**src/rtl/bidir_bus_ctrl.sv**
```systemverilog
// Sequences tristate pad buffers and active-low strobes for a half-duplex parallel bus.
// The FPGA drives the bus only during write phases; every transaction ends in a released turnaround.
module bidir_bus_ctrl #(
    parameter int WIDTH      = 8,
    parameter int SETUP_CYC  = 1,
    parameter int STROBE_CYC = 2,
    parameter int HOLD_CYC   = 1,
    parameter int TURN_CYC   = 1
) (
    input  logic             clk,
    input  logic             reset,
    input  logic             req,
    input  logic             we,
    input  logic [WIDTH-1:0] wdata,
    output logic             busy,
    output logic             done,
    output logic [WIDTH-1:0] rdata,
    output logic [WIDTH-1:0] io_i,
    output logic             io_t,
    input  logic [WIDTH-1:0] io_o,
    output logic             ext_wr_n,
    output logic             ext_rd_n
);

    localparam int MAX_AB  = (SETUP_CYC > STROBE_CYC) ? SETUP_CYC : STROBE_CYC;
    localparam int MAX_CD  = (HOLD_CYC > TURN_CYC) ? HOLD_CYC : TURN_CYC;
    localparam int MAX_CYC = (MAX_AB > MAX_CD) ? MAX_AB : MAX_CD;
    localparam int CNT_W   = (MAX_CYC > 1) ? $clog2(MAX_CYC) : 1;

    // Counters run down to zero, so each state loads its length minus one.
    localparam logic [CNT_W-1:0] C_SETUP  = CNT_W'(SETUP_CYC - 1);
    localparam logic [CNT_W-1:0] C_STROBE = CNT_W'(STROBE_CYC - 1);
    localparam logic [CNT_W-1:0] C_HOLD   = CNT_W'(HOLD_CYC - 1);
    localparam logic [CNT_W-1:0] C_TURN   = CNT_W'(TURN_CYC - 1);

    typedef enum logic [2:0] {
        S_IDLE,
        S_W_SETUP,
        S_W_STROBE,
        S_W_HOLD,
        S_R_STROBE,
        S_TURN
    } state_t;

    state_t             r_state;
    logic [CNT_W-1:0]   r_cnt;
    logic               r_busy;
    logic               r_done;
    logic [WIDTH-1:0]   r_rdata;
    logic [WIDTH-1:0]   r_io_i;
    logic               r_io_t;
    logic               r_wr_n;
    logic               r_rd_n;
    logic               w_last;

    assign w_last = (r_cnt == '0);

    always_ff @(posedge clk) begin
        if (reset) begin
            r_state <= S_IDLE;
            r_cnt   <= '0;
            r_busy  <= 1'b0;
            r_done  <= 1'b0;
            r_rdata <= '0;
            r_io_i  <= '0;
            r_io_t  <= 1'b1;
            r_wr_n  <= 1'b1;
            r_rd_n  <= 1'b1;
        end else begin
            r_done <= 1'b0;
            case (r_state)
                S_IDLE: begin
                    if (req) begin
                        r_busy <= 1'b1;
                        if (we) begin
                            r_state <= S_W_SETUP;
                            r_cnt   <= C_SETUP;
                            r_io_t  <= 1'b0;
                            r_io_i  <= wdata;
                        end else begin
                            r_state <= S_R_STROBE;
                            r_cnt   <= C_STROBE;
                            r_rd_n  <= 1'b0;
                        end
                    end
                end
                S_W_SETUP: begin
                    if (w_last) begin
                        r_state <= S_W_STROBE;
                        r_cnt   <= C_STROBE;
                        r_wr_n  <= 1'b0;
                    end else begin
                        r_cnt <= r_cnt - 1'b1;
                    end
                end
                S_W_STROBE: begin
                    if (w_last) begin
                        r_state <= S_W_HOLD;
                        r_cnt   <= C_HOLD;
                        r_wr_n  <= 1'b1;
                    end else begin
                        r_cnt <= r_cnt - 1'b1;
                    end
                end
                S_W_HOLD: begin
                    if (w_last) begin
                        r_state <= S_TURN;
                        r_cnt   <= C_TURN;
                        r_io_t  <= 1'b1;
                    end else begin
                        r_cnt <= r_cnt - 1'b1;
                    end
                end
                S_R_STROBE: begin
                    // Capture on the edge that also releases the read strobe.
                    if (w_last) begin
                        r_state <= S_TURN;
                        r_cnt   <= C_TURN;
                        r_rd_n  <= 1'b1;
                        r_rdata <= io_o;
                    end else begin
                        r_cnt <= r_cnt - 1'b1;
                    end
                end
                S_TURN: begin
                    if (w_last) begin
                        r_state <= S_IDLE;
                        r_busy  <= 1'b0;
                        r_done  <= 1'b1;
                    end else begin
                        r_cnt <= r_cnt - 1'b1;
                    end
                end
                default: begin
                    r_state <= S_IDLE;
                    r_cnt   <= '0;
                    r_busy  <= 1'b0;
                    r_io_t  <= 1'b1;
                    r_wr_n  <= 1'b1;
                    r_rd_n  <= 1'b1;
                end
            endcase
        end
    end

    assign busy     = r_busy;
    assign done     = r_done;
    assign rdata    = r_rdata;
    assign io_i     = r_io_i;
    assign io_t     = r_io_t;
    assign ext_wr_n = r_wr_n;
    assign ext_rd_n = r_rd_n;

    a_no_drive_on_read: assert property (@(posedge clk) disable iff (reset)
        !(!r_io_t && !r_rd_n));
    a_one_strobe: assert property (@(posedge clk) disable iff (reset)
        !(!r_wr_n && !r_rd_n));
    a_wr_needs_drive: assert property (@(posedge clk) disable iff (reset)
        !(!r_wr_n && r_io_t));

endmodule

```
**config.mk**
```make
export PLATFORM = ihp-sg13g2
export DESIGN_NAME = bidir_bus_ctrl
export DESIGN_NICKNAME = d
export VERILOG_FILES = /design/src/rtl/bidir_bus_ctrl.sv
export SDC_FILE = /design/constraint.sdc
export NUM_CORES = 1
export LEC_CHECK = 0
export BUFFER_PORTS_ARGS = -buffer_cell sg13g2_buf_1
export CORE_MARGIN = 24
export CORE_UTILIZATION = 55
export DETAILED_ROUTE_END_ITERATION = 6
export GPL_ROUTABILITY_DRIVEN = 0
export PLACE_DENSITY_LB_ADDON = 0.08
export SLEW_MARGIN = 20
export SYNTH_ARGS = -nofsm -noshare
export SYNTH_HDL_FRONTEND = slang
export SYNTH_SLANG_ARGS = --single-unit
```
**constraint.sdc**
```tcl
create_clock -name clk -period 2.4 [get_ports clk]
set_input_delay 0.24 -clock clk [delete_from_list [all_inputs] [get_ports clk]]
set_output_delay 0.24 -clock clk [all_outputs]
set_load 0.03 [all_outputs]
```
After elaboration in Yosys (flattened, before gate mapping)
Index checks and enable logic that the tools add are counted.
- memories kept: 0
- output and inout port bits: 21
- bits in writable memories: 0
- input bits: 20
- memory bits (read-only): 0
- logic and storage cells: 69
- latch bits: 0
- flip-flop bits (word level): 25
- bitwise gates (word level): 6
- reduce and logical (&&, ||, !) cells: 15
- shifts and indexed selects: 0
- multiply operators: 0
- add/sub/neg operators: 1
- equal/unequal tests: 14
- order comparisons: 0
- mux-type cells: 24
- div/mod/pow operators: 0
- operators by type and width (kind ; number):
    OR reduction 4 bit ; 5
    two-way mux 3 bit ; 6
    inequality test 2 bit (second input constant) ; 9
    one-hot mux 1 bit (3 select lines) ; 5
    one-hot mux 3 bit (5 select lines) ; 1
    two-way mux 1 bit ; 12
    AND reduction 3 bit ; 3
    AND reduction 4 bit ; 2
    equality test 3 x 2 -> 1 bit (second input constant) ; 2
    equality test 3 bit (second input constant) ; 2
    inverter 1 bit ; 6
    AND reduction 5 bit ; 1
    OR reduction 2 bit ; 2
    equality test 3 x 1 -> 1 bit (second input constant) ; 1
    zero test 3 bit ; 1
    AND reduction 2 bit ; 1
    subtractor 1 bit (second input constant) ; 1

Logic depth before layout (Yosys ltp)
Gate-level depths: netlist of run 1.
- depth after elaboration: 4
- depth in mapped cells: 6
- depth with buffers taken out: 4

Worst setup path after synthesis of run 1
OpenSTA, ideal clock, no wires.
- path type: input -> register
- start point: input req
- end point: register r_io_i[0], in the netlist io_i[0]
- data required time: 2.283 ns
- path buffers: 1
- slack: 1.538 ns
- setup time: 0.117 ns
- stages: 5
- data arrival time: 0.745 ns
- path through: nor2b_2 -> nand3_1 -> buf_4 -> mux2_1 -> and2_1
- cells in the longest elaborated chain, start to end: 1
- ends and longest elaborated chain (what ; line ; RTL):
    from (decl) ; 12 ; input logic req,
    AND reduction 3 bit (no line) ; -- ;
    to (signal assigned) ; 79 ; r_io_i <= wdata;
    to (decl) ; 50 ; logic [WIDTH-1:0] r_io_i;
No other way between the ends.
A chain may end at the register's enable or synchronous reset.

Worst setup path in the final report of run 1
- start point: register r_state[1]
- end point: register r_rdata[4], in the netlist rdata[4]
- cells in the longest elaborated chain, start to end: 2
- ends and longest elaborated chain (what ; line ; RTL):
    from (decl) ; 45 ; state_t r_state;
    from (signal assigned) ; 60 ; r_state <= S_IDLE;
    from (signal assigned) ; 76 ; r_state <= S_W_SETUP;
    from (signal assigned) ; 81 ; r_state <= S_R_STROBE;
    equality test 3 bit ; 71 ; case (r_state)
    AND reduction 2 bit (no line) ; -- ;
    to (signal assigned) ; 120 ; r_rdata <= io_o;
    to (decl) ; 49 ; logic [WIDTH-1:0] r_rdata;
No other way between the ends.

==> results of run 1 <==
## area by class of cell
class,count,area (µm²)
tie cells,25,181
repair buffers,46,334
clock buffers,5,45.4
inverters,3,16.3
flip-flops and latches,25,1220
fillers,164,898
multi-input cells,74,822
clock inverters,3,16.3
## cell families after synthesis
| kind of cell | after synthesis | synth area share |
|---|---|---|
| simple gates | 42 | 0.177 |
| mux | 16 | 0.135 |
| buf+inv | 10 | 0.0423 |
| flops | 25 | 0.571 |
| other cells | 1 | 0.00338 |
| xor+xnor | 1 | 0.00677 |
| compound gates | 15 | 0.0643 |
## how the worst min path moves through the flow
stage | start | end | depth (start not counted)
final | reset | r_state[1]$_SDFFE_PP0P_ | 2
after global routing | reset | r_state[1]$_SDFFE_PP0P_ | 2
after CTS | reset | r_state[1]$_SDFFE_PP0P_ | 2
after detailed placement | busy$_SDFFE_PP0P_ | busy$_SDFFE_PP0P_ | 2
after global placement | busy$_SDFFE_PP0P_ | busy$_SDFFE_PP0P_ | 2
after floorplan | reset | busy$_SDFFE_PP0P_ | 1
## registers in the layout, summed over array words and instances, names as in the netlist
signal	flops
ext_wr_n	1
r_cnt	1
r_state	3
busy	1
io_i	8
rdata	8
io_t	1
ext_rd_n	1
done	1
## metrics by stage
step           area (µm²)  worst slack, ns  power, mW  instances
5_1_grt              2640             1.07       1.20        181
2_1_floorplan        2320             1.54      0.954        134
3_3_place_gp         2580             1.24       1.01        173
3_5_place_dp         2580             1.20       1.02        173
4_1_cts              2640             1.15       1.14        181
6_report             2640             1.16       1.14        181
## routing by layer
layer	GRT usage	vias up	part of all wire
Metal1	-	501	-
Metal2	0.121	383	0.54
Metal3	0.0774	14	0.44
Metal4	0	0	0.018
Metal5	0	-	0
## where the power goes
group | total, mW | internal [mW] | switching, mW
registers | 0.693 | 0.660 | 0.0330
clock network | 0.131 | 0.0456 | 0.0851
logic | 0.312 | 0.137 | 0.175
## cell usage in the layout, fill, tap and decap left out, types with 3 or more instances in the layout
master	netlist	layout
nor2_1	5	5
buf_1	3	46
nand2_1	6	6
mux2_1	16	16
buf_2	1	5
nor2b_1	3	3
tiehi	1	25
inv_1	3	6
a21oi_1	4	4
dfrbpq_1	25	25
nand3_1	3	3
o21ai_1	10	10
and2_1	17	17
==> flow_metrics.py, run 1 <==
metrics = {
    "route": {
        "routedWlPerCell_um": 21.4,
        "dr.pass1.iters": 4,
        "vias_per_cell": 4.96,
        "dr_total_vias": 898,
        "drtIter0Drc": 50,
        "drc_errors": 0,
        "metal2_length_um": 2100,
        "metal3_length_um": 1700,
        "routed_wl_um": 3880,
        "metal4_length_um": 68,
        "drtAntennaViolNets": 0,
    },
    "floorplan": {
        "dieArea_um2": 12200,
        "dieHeight_um": 110,
        "nWellTaps": 0,
        "die_w_um": 110,
        "core.rowCount": 15,
        "ios": 41,
        "start_util": 0.606,
        "core_area_um2": 3540,
    },
    "finish": {
        "fin_nets": 200,
        "diodes": 0,
        "final_util": 0.746,
        "syn2layout_area_growth_pct": 23.1,
        "drive_above_1_share": 0.0331,
    },
    "setup_path": {
        "crit_start": "r_state[1]$_SDFFE_PP0P_",
        "cp.required_ns": 2.49,
        "r2r-start": "r_state[1]$_SDFFE_PP0P_",
        "reg2reg_depth": 4,
        "r2r_slack_ns": 1.16,
        "cpPeakStageDelay_ns": 0.42,
        "cp_top_family": "simple AND/OR/NAND/NOR gates",
        "path_cells": "nor2_1, nand3b_1, mux2_1, and2_1",
        "worstSetupEndpoint": "rdata[4]$_SDFFE_PP0P_",
        "path_depth": 4,
        "end_kind": "register",
        "crit_slowest_cell": "nand3b_1",
        "start_kind": "register",
        "critical_path.max_fanout": 8,
        "path_class": "reg2reg",
        "critical_path_arrival_ns": 1.33,
        "critPathBufInv": 0,
        "reg2reg_to": "rdata[4]$_SDFFE_PP0P_",
    },
    "placed_design": {
        "io_buffers": 40,
        "place_hpwl_um": 3230,
    },
    "clocking": {
        "insertion_delay_ns": 0.21,
        "cts_sinks": 25,
        "cts_tree": "done",
        "ctsHoldBuffers": 0,
        "cts_setup_buffers": 0,
        "path_clk_slew_ns": 0.08,
        "htree_levels": 2,
        "numCtsBuffers": 5,
        "cts-resized-gates": 0,
        "root_buffer": "buf_2",
        "cts_buffer_depth": 2,
    },
    "yosys": {
        "ys_types": 24,
        "synth_commonest_cells": "dfrbpq_1, and2_1, mux2_1, o21ai_1, nand2_1",
        "avgSynthCellArea_um2": 19.5,
        "yosysWarningCount": 1,
        "synth_area_um2": 2140,
        "synth_cells": 110,
        "ys_ff_latch": 25,
        "synthTopCellsByArea": "dfrbpq_1, mux2_1, and2_1",
        "ys.flop_type": "dfrbpq_1",
        "yosysTopAreaCellShare": 0.571,
        "yosysMostFrequentCell": "dfrbpq_1",
        "yosys.area.top_type": "dfrbpq_1",
        "ys_seq_area_frac": 0.571,
    },
    "power_and_ir_drop": {
        "leakage_nw": 67.6,
        "cellPowerDensity_nw_per_um2": 430,
        "vdd_drop_max_mv": 2.75,
    },
    "sta": {
        "rsz0062_at_grt": "false",
        "fmax_ghz": 0.803,
        "setup_tns_ns": 0,
        "fin_skew_ns": 0.0121,
        "hold_viol_final": 0,
        "relSlewSlack": 0.818,
        "setup_viol": 0,
        "fin_crit_sh": 0.519,
        "whs_ns": 0.186,
        "worst_pin_slew_ns": 0.457,
        "drv_slew": 0,
        "period_needed_ns": 1.24,
        "drv_fanout": 0,
    },
    "global_route": {
        "grt_pass1_vias": 949,
        "track_usage": 0.0484,
        "antenna_found_initial": 0,
        "gr-total-overflow": 0,
        "grt_pass1_wl_um": 6290,
        "grt_start_max_net_pins": 9,
    },
    "outcome": {
        "outcome": "completed",
    },
    "min_path": {
        "hp-class": "in2reg",
    },
    "flow_run": {
        "drv_cap": 0,
    },
}
(Power assumes the default switching activity.)
==> run 2, diff against run 1 <==
--- a/config.mk
+++ b/config.mk
@@ -7,7 +7,7 @@
 export LEC_CHECK = 0
 export BUFFER_PORTS_ARGS = -buffer_cell sg13g2_buf_1
 export CORE_MARGIN = 24
-export CORE_UTILIZATION = 55
+export CORE_UTILIZATION = 46
 export DETAILED_ROUTE_END_ITERATION = 6
 export GPL_ROUTABILITY_DRIVEN = 0
 export PLACE_DENSITY_LB_ADDON = 0.08
==> constraint.sdc (replaced) <==
create_clock -name clk -period 1 [get_ports clk]
set_input_delay 0.1 -clock clk [delete_from_list [all_inputs] [get_ports clk]]
set_output_delay 0.1 -clock clk [all_outputs]
set_load 0.03 [all_outputs]
==> run 2 against run 1 <==
Effect of this change:
- count of clock-buffer cells in the layout did not move
- largest cell class unchanged
- non-clock buffer count up 6
- worst setup slack lost 1.1 ns
- maximum frequency is 38% higher
- first-iteration DRC count grew 70%
- wire length up 6.0%
- sequential share of layout area down 1.1 points
- global-route usage is 0.43 points lower
- cell count up 3.3%
- critical endpoint is now io_i[7]$_SDFFE_PP0P_
- die area grew 11%
==> flow_metrics.py, run 2 (synthesized netlist as in run 1, its figures left out) <==
metrics = {
    "finish": {
        "final_cell_mix": "buf_1, tiehi, dfrbpq_1, and2_1, mux2_1",
        "final_common_cell": "buf_1",
        "nFillCells": 232,
        "fin_nets": 206,
        "drive_above_1_share": 0.0588,
        "diodes": 0,
        "syn2layout_area_growth_pct": 26.1,
    },
    "outcome": {
        "outcome": "completed",
    },
    "floorplan": {
        "die_w_um": 116,
        "ios": 41,
        "nWellTaps": 0,
        "core.rowCount": 17,
        "start_util": 0.490,
        "dieHeight_um": 116,
        "dieArea_um2": 13500,
        "core_area_um2": 4380,
    },
    "route": {
        "routedWlPerCell_um": 22.0,
        "drtAntennaViolNets": 0,
        "metal3_length_um": 1730,
        "dr.pass1.iters": 4,
        "metal4_length_um": 36,
        "metal2_length_um": 2340,
        "routed_wl_um": 4110,
        "vias_per_cell": 4.86,
        "drtIter0Drc": 85,
        "drc_errors": 0,
        "dr_total_vias": 908,
    },
    "setup_path": {
        "start_kind": "register",
        "critical_path.max_fanout": 8,
        "worstSetupEndpoint": "io_i[7]$_SDFFE_PP0P_",
        "path_depth": 5,
        "reg2reg_depth": 5,
        "r2r_slack_ns": 0.1,
        "crit_slowest_cell": "dfrbpq_2",
        "path_cells": "nor2b_2, nand3_1, buf_4, mux2_1, and2_1",
        "reg2reg_to": "io_i[7]$_SDFFE_PP0P_",
        "end_kind": "register",
        "critical_path_arrival_ns": 1.00,
        "cp.required_ns": 1.10,
        "cp_top_family": "simple AND/OR/NAND/NOR gates",
        "r2r-start": "r_state[0]$_SDFFE_PP0P_",
        "crit_start": "r_state[0]$_SDFFE_PP0P_",
        "critPathBufInv": 1,
        "cpPeakStageDelay_ns": 0.23,
        "path_class": "reg2reg",
    },
    "clocking": {
        "cts_buffer_depth": 2,
        "path_clk_slew_ns": 0.08,
        "htree_levels": 2,
        "ctsHoldBuffers": 0,
        "numCtsBuffers": 5,
        "root_buffer": "buf_2",
        "insertion_delay_ns": 0.20,
        "cts_sinks": 25,
        "cts_tree": "done",
    },
    "sta": {
        "fin_skew_ns": 0.00794,
        "hold_viol_final": 0,
        "whs_ns": 0.0528,
        "rsz0062_at_grt": "false",
        "relSlewSlack": 0.937,
        "fmax_ghz": 1.11,
        "fin_crit_sh": 0.902,
        "period_needed_ns": 0.902,
        "setup_viol": 0,
        "worst_pin_slew_ns": 0.158,
        "drv_slew": 0,
        "drv_fanout": 0,
        "setup_tns_ns": 0,
    },
    "global_route": {
        "grtUsagemetal4": 0,
        "grt_start_max_net_pins": 9,
        "track_usage": 0.0441,
        "use_metal2": 0.120,
        "grt_pass1_vias": 973,
        "gr-total-overflow": 0,
        "top_usage_layer": "Metal2",
        "grt_pass1_wl_um": 6570,
        "grt_use_metal3": 0.0632,
        "antenna_found_initial": 0,
    },
    "power_and_ir_drop": {
        "leakage_nw": 116,
        "vdd_drop_max_mv": 15.0,
        "cellPowerDensity_nw_per_um2": 1040,
    },
    "min_path": {
        "hold_start": "reset",
        "hold_path_depth": 2,
        "hp-class": "in2reg",
    },
    "flow_run": {
        "drv_cap": 0,
    },
    "placed_design": {
        "place_hpwl_um": 3360,
        "io_buffers": 40,
    },
}
run 2: cell count changes in the layout (fill, tap and decap cells not counted), sizes merged:
cell / change
buf: +6
run 2: layout make-up:
type / count / area [µm²] / share of cell area
multi-input cells: 74 / 826 / 0.305
clock buffers: 5 / 45.4 / 0.0168
repair buffers: 52 / 394 / 0.146
inverters: 3 / 16.3 / 0.00604
tie cells: 25 / 181 / 0.0671
flip-flops and latches: 25 / 1230 / 0.453
clock inverters: 3 / 16.3 / 0.00604
run 2: repair_timing:
action                     CTS  global route
setup endpoints to repair    0            16
resized for setup            0             5
setup buffers                0             0
run 2: routing by layer:
layer	vias up	part of all wire
Metal5	-	0
Metal4	0	0.0088
Metal3	8	0.42
Metal2	388	0.57
Metal1	512	-
run 2: how the worst min path moves through the flow:
stage,to
after floorplan,busy$_SDFFE_PP0P_
after global placement,busy$_SDFFE_PP0P_
after detailed placement,r_state[1]$_SDFFE_PP0P_
after CTS,r_state[1]$_SDFFE_PP0P_
after global routing,r_state[1]$_SDFFE_PP0P_
final,busy$_SDFFE_PP0P_
run 2: metrics by stage:
| step | setup slack, ns | util | cell area (µm²) | power, mW | std cells |
|---|---|---|---|---|---|
| global placement | 0.0605 | 0.599 | 2630 | 2.47 | 179 |
| CTS | 0.0147 | 0.614 | 2690 | 2.81 | 187 |
| finish | 0.0975 | 0.618 | 2710 | 2.81 | 187 |
| detailed placement | 0.0278 | 0.599 | 2630 | 2.50 | 179 |
| floorplan | 0.173 | - | 2320 | 2.29 | 134 |
| global route | 0.00399 | 0.618 | 2710 | 2.96 | 187 |
run 2: power by group:
part	switching, mW	total (mW)	internal [mW]
registers	0.0901	1.68	1.59
logic	0.441	0.813	0.372
clock network	0.213	0.323	0.110
run 2: worst reg2reg max path, delay by kind of cell, from the launching register on:
| family | cells | stage delay (ns) |
|---|---|---|
| buf+inv | 1 | 0.13 |
| flops | 1 | 0.23 |
| mux | 1 | 0.14 |
| simple gates | 3 | 0.29 |
==> run 3, diff against run 2 <==
--- a/config.mk
+++ b/config.mk
@@ -7,7 +7,7 @@
 export LEC_CHECK = 0
 export BUFFER_PORTS_ARGS = -buffer_cell sg13g2_buf_1
 export CORE_MARGIN = 24
-export CORE_UTILIZATION = 46
+export CORE_UTILIZATION = 40
 export DETAILED_ROUTE_END_ITERATION = 6
 export GPL_ROUTABILITY_DRIVEN = 0
 export PLACE_DENSITY_LB_ADDON = 0.08
==> run 3 against run 2 <==
Effect of this change:
- non-clock buffer count unchanged
- first-iteration DRC count fell by 35%
- combinational power down 2.6%
- die area grew 8.7%
- global-route usage fell by 0.43 points
- sequential power is essentially flat
- cell count is the same
- maximum frequency decreased by 2.3%
- wire length decreased by 2.1%
- largest cell class unchanged
==> flow_metrics.py, run 3 (synthesized netlist as in run 1, its figures left out) <==
metrics = {
    "finish": {
        "final_cell_mix": "buf_1, dfrbpq_1, tiehi, and2_1, mux2_1",
        "diodes": 0,
        "final_common_cell": "buf_1",
        "fin_nets": 206,
        "drive_above_1_share": 0.0535,
        "syn2layout_area_growth_pct": 27.3,
    },
    "power_and_ir_drop": {
        "vdd_drop_max_mv": 6.54,
        "intPower_mw": 2.16,
        "combPwrFrac": 0.275,
        "p_switching_uw": 725,
        "p_seq_frac": 0.584,
        "cellPowerDensity_nw_per_um2": 1060,
        "leakage_nw": 147,
        "clock_power_share": 0.141,
        "p_sw_frac": 0.251,
    },
    "global_route": {
        "gr-total-overflow": 0,
        "grt_pass1_vias": 965,
        "antenna_found_initial": 0,
        "grt_pass1_wl_um": 6260,
        "track_usage": 0.0398,
        "grt_start_max_net_pins": 9,
    },
    "sta": {
        "hold_viol_final": 0,
        "relSlewSlack": 0.938,
        "setup_viol": 0,
        "fin_crit_sh": 0.924,
        "period_needed_ns": 0.924,
        "rsz0062_at_grt": "false",
        "fmax_ghz": 1.08,
        "drv_fanout": 0,
        "fin_skew_ns": 0.00228,
        "worst_pin_slew_ns": 0.156,
        "drv_slew": 0,
        "worst_slack_ns": 0.0760,
        "setup_tns_ns": 0,
    },
    "clocking": {
        "htree_levels": 2,
        "cts-resized-gates": 0,
        "cts_sinks": 25,
        "cts_setup_buffers": 0,
        "root_buffer": "buf_4",
        "path_clk_slew_ns": 0.05,
        "cts_tree": "done",
        "ctsHoldBuffers": 0,
        "cts_buffer_depth": 2,
        "numCtsBuffers": 5,
        "insertion_delay_ns": 0.19,
    },
    "route": {
        "routedWlPerCell_um": 21.5,
        "drtAntennaViolNets": 0,
        "dr.pass1.iters": 2,
        "routed_wl_um": 4020,
        "vias_per_cell": 4.58,
        "dr_total_vias": 857,
        "drc_errors": 0,
        "drtIter0Drc": 55,
    },
    "placed_design": {
        "place_ws_ns": 0.0734,
        "place_hpwl_um": 3350,
        "io_buffers": 40,
    },
    "setup_path": {
        "end_kind": "register",
        "critical_path_arrival_ns": 1.00,
        "start_kind": "register",
        "path_class": "reg2reg",
        "critical_path.max_fanout": 8,
        "cp.required_ns": 1.08,
    },
    "flow_run": {
        "drv_cap": 0,
    },
    "floorplan": {
        "die_w_um": 121,
        "core_area_um2": 4960,
        "start_util": 0.432,
        "dieArea_um2": 14700,
        "dieHeight_um": 121,
        "ios": 41,
        "nWellTaps": 0,
        "core.rowCount": 18,
    },
    "min_path": {
        "hp-class": "in2reg",
    },
    "outcome": {
        "outcome": "completed",
    },
}
-- run 3: per-stage QoR --
stage	power, mW	util	instances	cell area (µm²)	hold slack [ns]
after floorplan	2.29	-	134	2320	0.153
after global placement	2.48	0.530	179	2630	0.281
after detailed placement	2.50	0.530	179	2630	0.285
after CTS	2.91	0.548	187	2720	0.0775
after global routing	3.05	0.550	187	2730	0.0843
final	2.88	0.550	187	2730	0.0847
-- run 3: power by group through the flow --
| stage | registers [mW] | clock network (mW) | logic [mW] |
|---|---|---|---|
| 6_report | 1.68 | 0.408 | 0.792 |
| 3_3_place_gp | 1.70 | 0 | 0.784 |
| 4_1_cts | 1.68 | 0.427 | 0.799 |
| 2_1_floorplan | 1.78 | 0 | 0.506 |
| 3_5_place_dp | 1.70 | 0 | 0.794 |
| 5_1_grt | 1.70 | 0.460 | 0.885 |
-- run 3: cell type report --
| cell class | count | area, µm² |
|---|---|---|
| inverter | 3 | 16.3 |
| sequential | 25 | 1220 |
| timing repair buffer | 52 | 394 |
| multi-input combinational | 74 | 826 |
| fill | 299 | 2230 |
| clock buffer | 5 | 72.6 |
| clock inverter | 3 | 16.3 |
| tie | 25 | 181 |
-- run 3: final timing paths --
path / startpoint / slack (ns) / end / depth (start not counted)
worst max-delay path: r_state[0]$_SDFFE_PP0P_ / 0.08 / io_i[3]$_SDFFE_PP0P_ / 5
worst min-delay path: reset / 0.08 / busy$_SDFFE_PP0P_ / 2
worst max register to register: r_state[0]$_SDFFE_PP0P_ / 0.08 / io_i[3]$_SDFFE_PP0P_ / 5
worst min register to register: busy$_SDFFE_PP0P_ / 0.30 / busy$_SDFFE_PP0P_ / 2
-- run 3: critical path, cell delays in order (launching register included) --
cell      delay, ns
dfrbpq_1       0.24
nor2b_2        0.09
nand3_1        0.12
buf_4          0.13
mux2_1         0.14
and2_1         0.09
-- run 3: routing by layer --
| layer | wire (µm) | share of wire | GRT usage | up-vias |
|---|---|---|---|---|
| Metal5 | 0 | 0 | 0 | - |
| Metal3 | 1610 | 0.40 | 0.0597 | 4 |
| Metal4 | 26 | 0.0065 | 0 | 0 |
| Metal1 | - | - | - | 515 |
| Metal2 | 2380 | 0.59 | 0.105 | 338 |
